<file path="config.mk">
export PLATFORM = asap7
export DESIGN_NAME = spi_xfer
export DESIGN_NICKNAME = d
export VERILOG_FILES = /design/src/rtl/spi_xfer_pkg.sv /design/src/rtl/spi_xfer_phase_timer.sv /design/src/rtl/spi_xfer.sv
export SDC_FILE = /design/constraint.sdc
export NUM_CORES = 1
export LEC_CHECK = 0
export ABC_AREA = 1
export BUFFER_PORTS_ARGS = -buffer_cell BUFx2_ASAP7_75t_R
export CELL_PAD_IN_SITES_DETAIL_PLACEMENT = 0
export CELL_PAD_IN_SITES_GLOBAL_PLACEMENT = 2
export CORE_ASPECT_RATIO = 1.1
export CORE_MARGIN = 3
export CORE_UTILIZATION = 37
export CORNER = TC
export CTS_CLUSTER_DIAMETER = 5
export DETAILED_ROUTE_END_ITERATION = 6
export GPL_TIMING_DRIVEN = 0
export PLACE_DENSITY = 0.84
export SYNTH_ARGS = -nofsm -noshare
export SYNTH_HDL_FRONTEND = slang
export SYNTH_SLANG_ARGS = --single-unit
export TNS_END_PERCENT = 30
</file>
<file path="constraint.sdc">
# times in ps, capacitances in fF
create_clock -name clk -period 280 [get_ports clk]
set_input_delay 28 -clock clk [delete_from_list [all_inputs] [get_ports clk]]
set_output_delay 28 -clock clk [all_outputs]
set_load 1 [all_outputs]
</file>
<file path="src/rtl/spi_xfer_pkg.sv">
// Shared types and constants for the byte-wide SPI master shift engine.
package spi_xfer_pkg;

  typedef enum logic [1:0] {IDLE, SHIFT, DONE} state_t;
  typedef enum logic {OWN_Z80, OWN_DMA} owner_t;

  localparam logic [7:0] SPI_IDLE_BYTE = 8'hFF;
  localparam logic [3:0] LAST_PHASE    = 4'd15;

endpackage

</file>
<file path="src/rtl/spi_xfer_phase_timer.sv">
// Half-period divider and 16-step phase counter for one SPI byte.
module spi_phase_timer
  import spi_xfer_pkg::*;
#(
  parameter int DIV_W = 8
) (
  input  logic             clk,
  input  logic             rst_n,
  input  logic             start,
  input  logic             run,
  input  logic [DIV_W-1:0] div,
  output logic             phase_end,
  output logic [3:0]       phase,
  output logic             last
);

  logic [DIV_W-1:0] div_lat;
  logic [DIV_W-1:0] div_cnt;

  assign phase_end = run && (div_cnt == '0);
  assign last      = (phase == LAST_PHASE);

  // The divisor is captured on start so mid-transfer changes wait for the next byte.
  always_ff @(posedge clk) begin
    if (!rst_n) begin
      div_lat <= '0;
      div_cnt <= '0;
      phase   <= '0;
    end else if (start) begin
      div_lat <= div;
      div_cnt <= div;
      phase   <= '0;
    end else if (run) begin
      if (div_cnt == '0) begin
        div_cnt <= div_lat;
        if (!last)
          phase <= phase + 4'd1;
      end else begin
        div_cnt <= div_cnt - DIV_W'(1);
      end
    end
  end

endmodule

</file>
<file path="src/rtl/spi_xfer.sv">
// SPI mode-0 MSB-first byte exchange engine shared by the Z80 data port and DMA channel.
module spi_xfer
  import spi_xfer_pkg::*;
#(
  parameter int DIV_W = 8
) (
  input  logic             clk,
  input  logic             rst_n,
  input  logic [DIV_W-1:0] cfg_div,
  input  logic             zwr_stb,
  input  logic             zrd_stb,
  input  logic [7:0]       zdata,
  output logic [7:0]       zrd_data,
  output logic             busy,
  input  logic             dma_req,
  input  logic [7:0]       dma_wrdata,
  output logic             dma_stb,
  output logic [7:0]       dma_rddata,
  output logic             sck,
  output logic             mosi,
  input  logic             miso
);

  state_t     state;
  state_t     state_nx;
  owner_t     owner;
  logic [7:0] tx_sh;
  logic [7:0] rx_sh;
  logic       accept;
  logic       phase_end;
  logic [3:0] phase;
  logic       last;

  assign accept = (state == IDLE) && (zwr_stb || zrd_stb || dma_req);

  spi_phase_timer #(.DIV_W(DIV_W)) u_timer (
    .clk       (clk),
    .rst_n     (rst_n),
    .start     (accept),
    .run       (state == SHIFT),
    .div       (cfg_div),
    .phase_end (phase_end),
    .phase     (phase),
    .last      (last)
  );

  always_ff @(posedge clk) begin
    if (!rst_n)
      state <= IDLE;
    else
      state <= state_nx;
  end

  always_comb begin
    state_nx = state;
    case (state)
      IDLE:    if (accept) state_nx = SHIFT;
      SHIFT:   if (phase_end && last) state_nx = DONE;
      DONE:    state_nx = IDLE;
      default: state_nx = IDLE;
    endcase
  end

  // Receive byte is complete after phase 14, so it is published on the edge entering DONE.
  always_ff @(posedge clk) begin
    if (!rst_n) begin
      tx_sh      <= SPI_IDLE_BYTE;
      rx_sh      <= '0;
      owner      <= OWN_Z80;
      zrd_data   <= SPI_IDLE_BYTE;
      dma_rddata <= '0;
    end else if (accept) begin
      if (zwr_stb) begin
        tx_sh <= zdata;
        owner <= OWN_Z80;
      end else if (zrd_stb) begin
        tx_sh <= SPI_IDLE_BYTE;
        owner <= OWN_Z80;
      end else begin
        tx_sh <= dma_wrdata;
        owner <= OWN_DMA;
      end
    end else if (state == SHIFT && phase_end) begin
      if (!phase[0]) begin
        rx_sh <= {rx_sh[6:0], miso};
      end else if (!last) begin
        tx_sh <= {tx_sh[6:0], 1'b1};
      end else if (owner == OWN_DMA) begin
        dma_rddata <= rx_sh;
      end else begin
        zrd_data <= rx_sh;
      end
    end
  end

  always_comb begin
    sck     = 1'b0;
    mosi    = 1'b1;
    dma_stb = 1'b0;
    busy    = (state != IDLE);
    case (state)
      SHIFT: begin
        sck  = phase[0];
        mosi = tx_sh[7];
      end
      DONE:    dma_stb = (owner == OWN_DMA);
      default: ;
    endcase
  end

endmodule

</file>
* After elaboration in Yosys (flattened, before gate mapping)
Index checks and enable logic that the tools add are counted.
** Word-level totals
- Register bits after elaboration :: 55
- Input bits :: 30
- Word-level logic and storage cells :: 58
** Operators by class
- Add/subtract/negate cells :: 2
- Eq/ne operators :: 6
- Muxes and demuxes :: 17
- Bitwise logic cells :: 5
- Reductions and logical operators :: 19
** Operators with widths (count)
- $mux W8 :: 9
- $reduce_and A5 Y1 :: 2
- $reduce_and A3 Y1 :: 3
- $logic_not A8 Y1 :: 1
- $reduce_bool A2 Y1 :: 4
- $sub A8 B1 Y8 const B :: 1
- $ne A2 B2 Y1 const B :: 3
- $mux W1 :: 5
- $not A1 Y1 :: 5
- $add A4 B1 Y4 const B :: 1
- $eq A4 B4 Y1 const B :: 1
- $logic_and A1 B1 Y1 :: 4
- $mux W2 :: 2
- $pmux W2 S2 :: 1
- $eq A2 B1 Y1 const B :: 1
- $eq A2 B2 Y1 const B :: 1
- $logic_not A2 Y1 :: 1
- $logic_or A1 B1 Y1 :: 2
- $reduce_and A2 Y1 :: 1
- $reduce_or A2 Y1 :: 1

* Logic depth before layout (Yosys ltp)
Gate-level depths: netlist of run 1.
- Depth in word-level cells :: 5
- Depth in mapped cells :: 9
- Depth with buffers taken out :: 8

* Modules after synthesis
From an unflattened synthesis of run 1, not the netlist that was laid out.
** Unflattened totals
- Cells, all modules :: 388
- Area total of the unflattened synthesis :: 46.875 µm²
** Modules (own cells, without submodules)
- spi_xfer :: times used 1, cells each 245, area each 29.510 µm², sequential area each 10.206 µm²
- spi_phase_timer :: times used 1, cells each 143, area each 17.365 µm², sequential area each 5.832 µm²

* Worst setup path before layout of run 1
No wires, ideal clock.
- Path kind :: flip-flop to flip-flop
- From :: reg u_timer.div_cnt[0]
- To :: reg zrd_data[2]
- Library setup time :: 21.6 ps
- Arrival :: 244.4 ps
- Slack :: 14.0 ps
- Stages on the path, launching flop included :: 9
- Buffers on the path :: 1
- Period minus slack after synthesis :: 266.0 ps
- Cells stage by stage :: DFFHQNx1 > NAND2x2 > NOR2x2 > NAND3x2 > NOR2x2 > NAND2x2 > BUFx3 > AOI21x1 > OAI21x1
** On the way
- Cells in the longest elaborated chain, start to end :: 4
** Ends and longest elaborated chain
- from (decl) :: RTL line spi_xfer_phase_timer.sv:18 : logic [DIV_W-1:0] div_cnt;
- from (signal assigned) :: RTL line spi_xfer_phase_timer.sv:31 : div_cnt <= div;
- from (signal assigned) :: RTL line spi_xfer_phase_timer.sv:35 : div_cnt <= div_lat;
- from (signal assigned) :: RTL line spi_xfer_phase_timer.sv:39 : div_cnt <= div_cnt - DIV_W'(1);
- $logic_not A8 Y1 :: RTL line spi_xfer_phase_timer.sv:20 : assign phase_end = run && (div_cnt == '0);
- $logic_and A1 B1 Y1 :: RTL line spi_xfer_phase_timer.sv:20
- $logic_and A1 B1 Y1 :: RTL line spi_xfer.sv:83 : end else if (state == SHIFT && phase_end) begin
- $reduce_and A5 Y1 (no line)
- to (signal assigned) :: RTL line spi_xfer.sv:91 : zrd_data <= rx_sh;
- to (decl) :: RTL line spi_xfer.sv:13 : output logic [7:0] zrd_data,
No other way between the ends.
A chain may end at the register's enable or synchronous reset.

* Worst setup path in the final report of run 1
- From :: reg u_timer.div_cnt[3]
- To :: reg rx_sh[0]
** On the way
- Cells in the longest elaborated chain, start to end :: 4
** Ends and longest elaborated chain
- $logic_not A8 Y1 :: RTL line spi_xfer_phase_timer.sv:20
- $logic_and A1 B1 Y1 :: RTL line spi_xfer_phase_timer.sv:20
- $logic_and A1 B1 Y1 :: RTL line spi_xfer.sv:83
- $reduce_and A3 Y1 (no line)
- to (signal assigned) :: RTL line spi_xfer.sv:85 : rx_sh <= {rx_sh[6:0], miso};
- to (decl) :: RTL line spi_xfer.sv:28 : logic [7:0] rx_sh;
No other way between the ends.

==> reports/metrics.cfg, run 1 <==
[status]
outcome = finished clean

[layout]
area_growth_pct = 19.0
layout-drive-gt1-share_pct = 34.1
diodes = 0
nNetsFinal = 440
final_cells = 491

[yosys]
synth_top_area_cell = DFFHQNx1
synth-simple-area-share_pct = 22.9
yosysSeqAreaShare_pct = 37.4
syn_nets = 368
synth-compound-area-share_pct = 30.0
synth_area_um2 = 42.8
synth_top_area_share_pct = 37.4
synthTopCellsByCount = DFFHQNx1, AOI21x1, INVx1
synth-adder-area-share_pct = 0
synth_seq_cells = 55
synth_cell_type_count = 27
synth_comb_area_leader = compound AO/OA/AOI/OAI gates
synth_ff_type = DFFHQNx1
synthCells = 338
ys_async_sr_fraction_pct = 0
synth_area_per_cell_um2 = 0.127
synth_xor_area_share_pct = 0.749
synth_area_leaders = DFFHQNx1, AOI21x1, AO21x1
synth_most_common_cell = DFFHQNx1
ys_warn_count = 1

[clocking]
htree_levels = 2
cts_tree = done
path_clk_slew_ps = 32
cts_buffers = 5
cts-root-buf = BUFx4
insertion_delay_ps = 61
clock_path_buffers = 2
clock-sinks = 55

[sta]
grt_setup_unrepaired = yes
tightest_slew_ps = 69.1
max_freq_ghz = 3.68
slew_headroom_pct = 78.4
drv_slew = 0
period_needed_ps = 272
setup_viol = 0
finalSetupTns_ps = 0
final-hold-violation-count = 0
fin_crit_sh_pct = 97.1
clock_skew_ps = 4.68
worst_slack_ps = 8.02

[worst_setup_path]
crit_required_ps = 327
r2r_start = u_timer.div_cnt[3]
r2r_end = rx_sh[0]
cp-start-kind = flop
cp-end-kind = flop
rr_worst_depth = 7
regToRegSetupSlack_ps = 8
arrival_ps = 319
crit_fanout = 9
critPathKind = flop to flop

[detailed_routing]
drtIter0Drc = 95
drt_first_pass_iters = 3
post_drt_wl_per_cell_um = 1.82
ant_nets = 0
route.detailed.drc = 0
via_per_inst = 5.82
drt-total-wl_um = 892
vias = 2856

[min_path]
worstHoldStart = zdata[0]
hold_end = tx_sh[0]
hold_depth = 4
hold_path.class = primary input to flop

[global_route]
grt_pass1_wl_um = 1390
grt_max_degree = 17
grt_overflow_total = 0
grt_usage_pct = 3.85
grt_pass1_vias = 2728

[power_and_ir_drop]
leakage_nw = 43.7
peakVddDrop_mv = 3.64
power.density_mw_per_mm2 = 10300

[floorplan]
fp.coreArea_um2 = 110
initial_utilization_pct = 38.9
dieHeight_um = 17.3
rows = 40
num_io_pins = 50
die_w_um = 16.3
dieArea_um2 = 281

[placement]
post-place-cells = 465
port_buffers = 47
pre_cts_slack_ps = -7.40
gp_congestion = 0.520
hpwl_um = 703

[job]
maxCapViolations = 0

==> layer usage <==
layer,global-route usage [%],share of wire [%],wire length (um),vias up
M7,0,0,0,-
M6,0,0,0,0
M5,1.08,2.9,26,0
M4,2.99,13,118,22
M3,7.34,46,412,92
M2,7.45,37,334,1513
M1,-,-,-,1229
==> cell families (layout without fill, tap and decap cells) <==
family | after synthesis | in the layout
flip-flops | 55 | 55
AND/OR/NAND/NOR | 100 | 100
XOR/XNOR | 2 | 2
AO/OA/AOI/OAI | 119 | 119
buffers and inverters | 62 | 135
==> flip-flops by register name, summed over array words and instances (netlist names), 2 cells and up <==
signal / flops
u_timer.div_lat: 8
state: 2
u_timer.phase: 4
u_timer.div_cnt: 8
zrd_data: 8
tx_sh: 8
dma_rddata: 8
rx_sh: 8
==> critical path: stages, from the launching register on <==
cell and delay (ps):
DFFHQNx1 72, NAND2x1 26, NOR2x2 25, NAND3x2 28, NOR2x1 38, INVx3 33
OAI21x1 16, AOI21x1 14
==> worst max path at each step <==
stage	start	slack [ps]	endpoint	depth (start not counted)
6_report	u_timer.div_cnt[3]	8	rx_sh[0]	7
5_1_grt	u_timer.div_cnt[3]	-3	rx_sh[0]	7
4_1_cts	u_timer.div_cnt[3]	0.5	tx_sh[0]	8
3_5_place_dp	state[1]	-7	zrd_data[7]	8
3_3_place_gp	state[1]	-7	zrd_data[2]	8
2_1_floorplan	u_timer.div_cnt[0]	14	zrd_data[2]	8
==> metrics by stage <==
stage	hold slack, ps	area, um2	power (mW)	utilization, %
after global placement	53.4	48.6	0.413	44.1
after detailed placement	53.8	48.6	0.414	44.1
after global routing	1.19	51.0	0.543	46.3
final	2.67	51.0	0.525	46.3
after floorplan	34.8	42.8	0.393	-
after CTS	2.72	50.0	0.526	45.4
==> cell type report <==
type,count,area [um2]
flip-flops and latches,55,16.0
plain buffers,14,1.63
inverters,47,2.13
fillers,606,59.2
clock inverters,2,0.146
clock buffers,6,0.583
well taps,80,2.33
repair buffers,66,5.16
multi-input cells,221,23.0
==> placed cells by master (no fill, tap or decap), types with 7 or more instances in the layout <==
master	synthesis	final
BUFx3	2	10
OR2x2	9	9
NOR2x2	7	7
OAI21x1	14	14
NOR2x1	27	27
NAND2x2	7	7
AO21x1	36	36
BUFx2	6	61
AND2x2	8	8
INVx1	43	43
OA21x2	13	13
AOI21x1	49	49
NAND2x1	34	34
DFFHQNx1	55	55
BUFx6f	5	8
==> power breakdown <==
| group | switching, mW | leakage (nW) | internal, mW | total, mW |
|---|---|---|---|---|
| sequential | 0.0150 | 12.2 | 0.253 | 0.268 |
| clock | 0.0763 | 0.819 | 0.0392 | 0.116 |
| combinational | 0.0807 | 30.7 | 0.0615 | 0.142 |
==> repair_timing <==
item | 4_1_cts | 5_1_grt
resized for setup | 0 | 1
setup buffers | 3 | 9
pin swaps | 1 | 2
hold endpoints to repair | 8 | 0
hold buffers | 7 | 0
gates cloned | 0 | 0
endpoints found under the setup margin | 2 | 26
(Power assumes the default switching activity.)
==> run 2, diff against run 1 <==
--- a/config.mk
+++ b/config.mk
@@ -16,8 +16,11 @@
 export CTS_CLUSTER_DIAMETER = 5
 export DETAILED_ROUTE_END_ITERATION = 6
 export GPL_TIMING_DRIVEN = 0
+export MAX_ROUTING_LAYER = M5
 export PLACE_DENSITY = 0.84
 export SYNTH_ARGS = -nofsm -noshare
 export SYNTH_HDL_FRONTEND = slang
+export SYNTH_HIERARCHICAL = 1
+export SYNTH_MINIMUM_KEEP_SIZE = 0
 export SYNTH_SLANG_ARGS = --single-unit
 export TNS_END_PERCENT = 30
==> run 2 against run 1 <==
  * Synthesized area rose by 9.3%
  * Register-to-register slack is essentially flat
  * Worst setup slack worse by 0.44 ps
  * Critical path type unchanged
==> reports/metrics.cfg, run 2 <==
[global_route]
grt_max_degree = 20
grt_usage_pct = 5.11
grt_pass1_vias = 3247
grt_overflow_total = 0
grt_pass1_wl_um = 1560

[sta]
fin_crit_sh_pct = 97.3
final-hold-violation-count = 0
setup_viol = 0
max_freq_ghz = 3.67
clock_skew_ps = 4.97
grt_setup_unrepaired = yes
timing.hold.ws_ps = 0.0205
slew_headroom_pct = 78.5
tightest_slew_ps = 68.8
period_needed_ps = 272
drv_slew = 0

[min_path]
hold_path.class = primary input to flop

[status]
outcome = finished clean

[power_and_ir_drop]
seq_power_share_pct = 44.6
pwr-share-clk_pct = 27.7
power.density_mw_per_mm2 = 9770
leakage_nw = 52.8
peakVddDrop_mv = 4.16
sw_frac_of_total_pct = 31.8
p_comb_share_pct = 27.7
switching_power_mw = 0.183
p_int_mw = 0.392

[clocking]
htree_levels = 2
cts_buffers = 5
cts-root-buf = BUFx4
path_clk_slew_ps = 33
clock_path_buffers = 2
insertion_delay_ps = 62
clock-sinks = 55
cts_tree = done

[placement]
post_dp_cell_area_um2 = 53.2
post-place-cells = 517
gp_congestion = 0.580
port_buffers = 46
hpwl_um = 747

[yosys]
ys_warn_count = 33
synth_area_um2 = 46.8
syn_nets = 417
synthCells = 387
synth_area_per_cell_um2 = 0.121

[floorplan]
rows = 42
fp.coreArea_um2 = 121
dieArea_um2 = 298
initial_utilization_pct = 38.6
num_io_pins = 50
dieHeight_um = 17.8
die_w_um = 16.7

[detailed_routing]
drt-total-wl_um = 962
route.detailed.drc = 0
wirelength_m2_um = 369
drt_first_pass_iters = 2
vias = 3307
via_per_inst = 5.85
post_drt_wl_per_cell_um = 1.70
wl_m4_um = 81
drtIter0Drc = 60
wl_m3_um = 470
ant_nets = 0

[worst_setup_path]
critPathKind = flop to flop
crit_required_ps = 330
cp-start-kind = flop
cp-end-kind = flop
arrival_ps = 323
crit_fanout = 10

[layout]
mostFrequentLayoutCell = INVx1
fin_area_um2 = 58.9
layout-drive-gt1-share_pct = 39.1
nNetsFinal = 510
area_growth_pct = 25.7
mostFrequentLayoutCells = INVx1, BUFx2, DFFHQNx1
final_util_pct = 48.6
diodes = 0
final_cells = 565

[job]
maxCapViolations = 0

[run 2: cell type report]
class / count / area [um2]
fillers: 671 / 62.4
multi-input cells: 245 / 26.9
flip-flops and latches: 55 / 16.1
repair buffers: 86 / 6.91
inverters: 73 / 3.43
well taps: 84 / 2.45
plain buffers: 14 / 1.53
clock buffers: 6 / 0.948
clock inverters: 2 / 0.642
[run 2: path summary, 6_finish.rpt]
kind	from	to	slack, ps	cells past startpoint
min reg2reg	u_timer/div_lat[6]	u_timer/div_lat[6]	52	1
min	dma_wrdata[2]	tx_sh[2]	0.02	5
max	u_timer/phase[0]	dma_rddata[6]	8	8
max reg2reg	u_timer/phase[0]	dma_rddata[6]	8	8
[run 2: stage by stage]
step                power (mW)  TNS [ps]  setup slack (ps)
global route             0.594     -3.02             -1.31
global placement         0.403     -2293             -76.9
CTS                      0.572         0              1.20
detailed placement       0.404     -2327             -76.5
finish                   0.575         0              7.58
floorplan                0.384      -929             -44.6
[run 2: timing repair]
action,4_1_cts,5_1_grt
hold buffers,7,3
setup buffers,24,6
pin swaps,7,11
endpoints found under the setup margin,50,28
endpoints found under the hold margin,11,3
resized for setup,11,8
[run 2: power groups by stage]
stage | sequential, mW | combinational [mW] | clock, mW
4_1_cts | 0.256 | 0.153 | 0.163
5_1_grt | 0.257 | 0.168 | 0.169
6_report | 0.256 | 0.159 | 0.160
2_1_floorplan | 0.268 | 0.116 | 0
3_5_place_dp | 0.269 | 0.135 | 0
3_3_place_gp | 0.269 | 0.134 | 0
[run 2: metal layers]
| layer | global-route usage (%) | part of all wire, % |
|---|---|---|
| M2 | 7.88 | 38 |
| M5 | 1.23 | 4.2 |
| M6 | - | 0 |
| M4 | 2.09 | 8.4 |
| M3 | 7.91 | 49 |
| M7 | - | 0 |
[run 2: worst max-delay path: stages, from the launching register on]
cell and delay (ps):
DFFHQNx1 62, NOR2x1 21, AND3x1 28, BUFx3 23, AND3x1 45, BUFx3 36, AO21x1 22, NAND2x1 10
NOR2x1 11
==> run 3, diff against run 2 <==
--- a/config.mk
+++ b/config.mk
@@ -9,11 +9,12 @@
 export BUFFER_PORTS_ARGS = -buffer_cell BUFx2_ASAP7_75t_R
 export CELL_PAD_IN_SITES_DETAIL_PLACEMENT = 0
 export CELL_PAD_IN_SITES_GLOBAL_PLACEMENT = 2
-export CORE_ASPECT_RATIO = 1.1
+export CORE_ASPECT_RATIO = 0.8
 export CORE_MARGIN = 3
 export CORE_UTILIZATION = 37
 export CORNER = TC
 export CTS_CLUSTER_DIAMETER = 5
+export CTS_CLUSTER_SIZE = 25
 export DETAILED_ROUTE_END_ITERATION = 6
 export GPL_TIMING_DRIVEN = 0
 export MAX_ROUTING_LAYER = M5
==> constraint.sdc (replaced) <==
# times in ps, capacitances in fF
create_clock -name clk -period 288 [get_ports clk]
set_input_delay 28.8 -clock clk [delete_from_list [all_inputs] [get_ports clk]]
set_output_delay 28.8 -clock clk [all_outputs]
set_load 1 [all_outputs]
==> run 3 against run 2 <==
  * Global-route usage rose by 0.086 points
  * Clock skew is essentially flat
  * Highest routed layer unchanged
  * Critical endpoint is now u_timer/div_cnt[3]
  * Wire length up 0.42%
  * Largest power group unchanged
  * First-iteration DRC count decreased by 5.0%
  * Critical path depth stayed put
==> reports/metrics.cfg, run 3 (synthesis results as in run 2) <==
[worst_setup_path]
crit_required_ps = 337
crit_top_cell = AOI21x1
slowest_stage = DFFHQNx2
r2r_end = u_timer/div_cnt[3]
cp-end-kind = flop
r2r_start = state[1]
path_cells = BUFx3 > NAND2x2 > AOI21x1 > BUFx12f > NOR2x1 > INVx1 > OA21x2 > AOI21x1
regToRegSetupSlack_ps = 6
slowest_delay_ps = 65
cp-start-kind = flop
crit_fanout = 14
rr_worst_depth = 8
critPathKind = flop to flop
arrival_ps = 331

[floorplan]
num_io_pins = 50
initial_utilization_pct = 38.5
die_w_um = 18.6
dieHeight_um = 16.1
rows = 36
fp.coreArea_um2 = 122
dieArea_um2 = 298

[global_route]
grt_overflow_total = 0
grt_pass1_vias = 3038
grt_pass1_wl_um = 1550
grt_usage_pct = 5.20
grt_max_degree = 19

[layout]
mostFrequentLayoutCells = INVx1, BUFx2, DFFHQNx1
fillers = 691
final_util_pct = 46.9
seq_area_um2 = 16.1
layout-drive-gt1-share_pct = 37.2
mostFrequentLayoutCell = INVx1
area_growth_pct = 21.9
multiInputGateArea_um2 = 26.6
fin_area_um2 = 57.1
nNetsFinal = 505
diodes = 0
final_cells = 548

[power_and_ir_drop]
p_int_mw = 0.358
leakage_nw = 50.9
seq_power_share_pct = 46.8
finalPower_mw = 0.534
power.density_mw_per_mm2 = 9350
p_comb_share_pct = 28.1
switching_power_mw = 0.175
sw_frac_of_total_pct = 32.9
peakVddDrop_mv = 3.16
pwr-share-clk_pct = 25.1

[placement]
gp_congestion = 0.559
port_buffers = 46
hpwl_um = 748
post_dp_cell_area_um2 = 52.9
post-place-cells = 505
pre_cts_slack_ps = -66.3

[job]
maxCapViolations = 0

[clocking]
cts_buffers = 5
insertion_delay_ps = 62
cts_tree = done
htree_levels = 2
cts-root-buf = BUFx4
clock-sinks = 55
clock_path_buffers = 2
path_clk_slew_ps = 32

[sta]
fin_crit_sh_pct = 98.1
final-hold-violation-count = 0
max_freq_ghz = 3.54
clock_skew_ps = 4.98
setup_viol = 0
grt_setup_unrepaired = yes
drv_slew = 0
period_needed_ps = 282
slew_headroom_pct = 77.7
tightest_slew_ps = 71.2
worst_slack_ps = 5.56

[detailed_routing]
drt_first_pass_iters = 3
wl_m3_um = 395
via_per_inst = 5.84
vias = 3198
route.detailed.drc = 0
ant_nets = 0
drt-total-wl_um = 966
wl_m4_um = 100
post_drt_wl_per_cell_um = 1.76
drtIter0Drc = 57
wirelength_m2_um = 434

[min_path]
hold_depth = 5
hold_path.class = primary input to flop
hold_end = tx_sh[2]
worstHoldStart = dma_wrdata[2]

[status]
outcome = finished clean

==> run 3: cell count changes in the layout (fill, tap and decap cells not counted), sizes merged <==
cell	delta
CKINVDC	-2
BUF	-5
INV	+2
==> run 3: worst max-delay path by stage <==
stage                               endpoint  slack, ps                from
final                     u_timer/div_cnt[3]          6            state[1]
after global routing                tx_sh[6]         -1  u_timer/div_cnt[1]
after CTS                           rx_sh[7]        0.3  u_timer/div_cnt[0]
after detailed placement            rx_sh[7]        -66  u_timer/div_cnt[1]
after global placement              rx_sh[6]        -65  u_timer/div_cnt[2]
after floorplan                     rx_sh[6]        -37  u_timer/div_cnt[1]
==> run 3: layer usage <==
layer	up-vias	GRT usage, %	share of wire [%]
M6	0	-	0
M4	38	2.39	10
M5	0	1.26	3.7
M7	-	-	0
M2	1660	9.67	45
M3	107	6.41	41
M1	1393	-	-
==> run 3: area by class of cell <==
type	instances	share of cell area [%]
Buffer	14	2.66
Clock buffer	6	1.25
Clock inverter	2	0.409
Inverter	73	5.98
Multi-Input combinational cell	245	46.6
Sequential cell	55	28.2
Tap cell	72	3.68
Timing Repair Buffer	81	11.2
==> run 3: worst max-delay path, delay by kind of cell, from the launching register on <==
kind / cells / cell delay [ps]
AO/OA/AOI/OAI: 3 / 63
flip-flops: 1 / 65
AND/OR/NAND/NOR: 2 / 48
buffers and inverters: 3 / 86
==> run 3: power groups by stage <==
| stage | logic [mW] | clock network (mW) | registers [mW] |
|---|---|---|---|
| floorplan | 0.113 | 0 | 0.260 |
| global placement | 0.130 | 0 | 0.261 |
| detailed placement | 0.131 | 0 | 0.262 |
| CTS | 0.145 | 0.137 | 0.250 |
| global route | 0.158 | 0.143 | 0.250 |
| finish | 0.150 | 0.134 | 0.250 |
==> run 3: metrics by stage <==
step	hold WS, ps	setup TNS [ps]
2_1_floorplan	36.1	-622
3_3_place_gp	53.6	-1807
3_5_place_dp	53.0	-1827
4_1_cts	0.175	0
5_1_grt	0.678	-1.26
6_report	1.87	0
==> run 3: what timing repair did <==
| item | 4_1_cts | 5_1_grt |
|---|---|---|
| hold buffers | 7 | 2 |
| setup endpoints to repair | 50 | 35 |
| setup buffers | 18 | 8 |
| endpoints found under the hold margin | 12 | 2 |
| pin swaps | 6 | 7 |
| gates resized for setup | 10 | 3 |
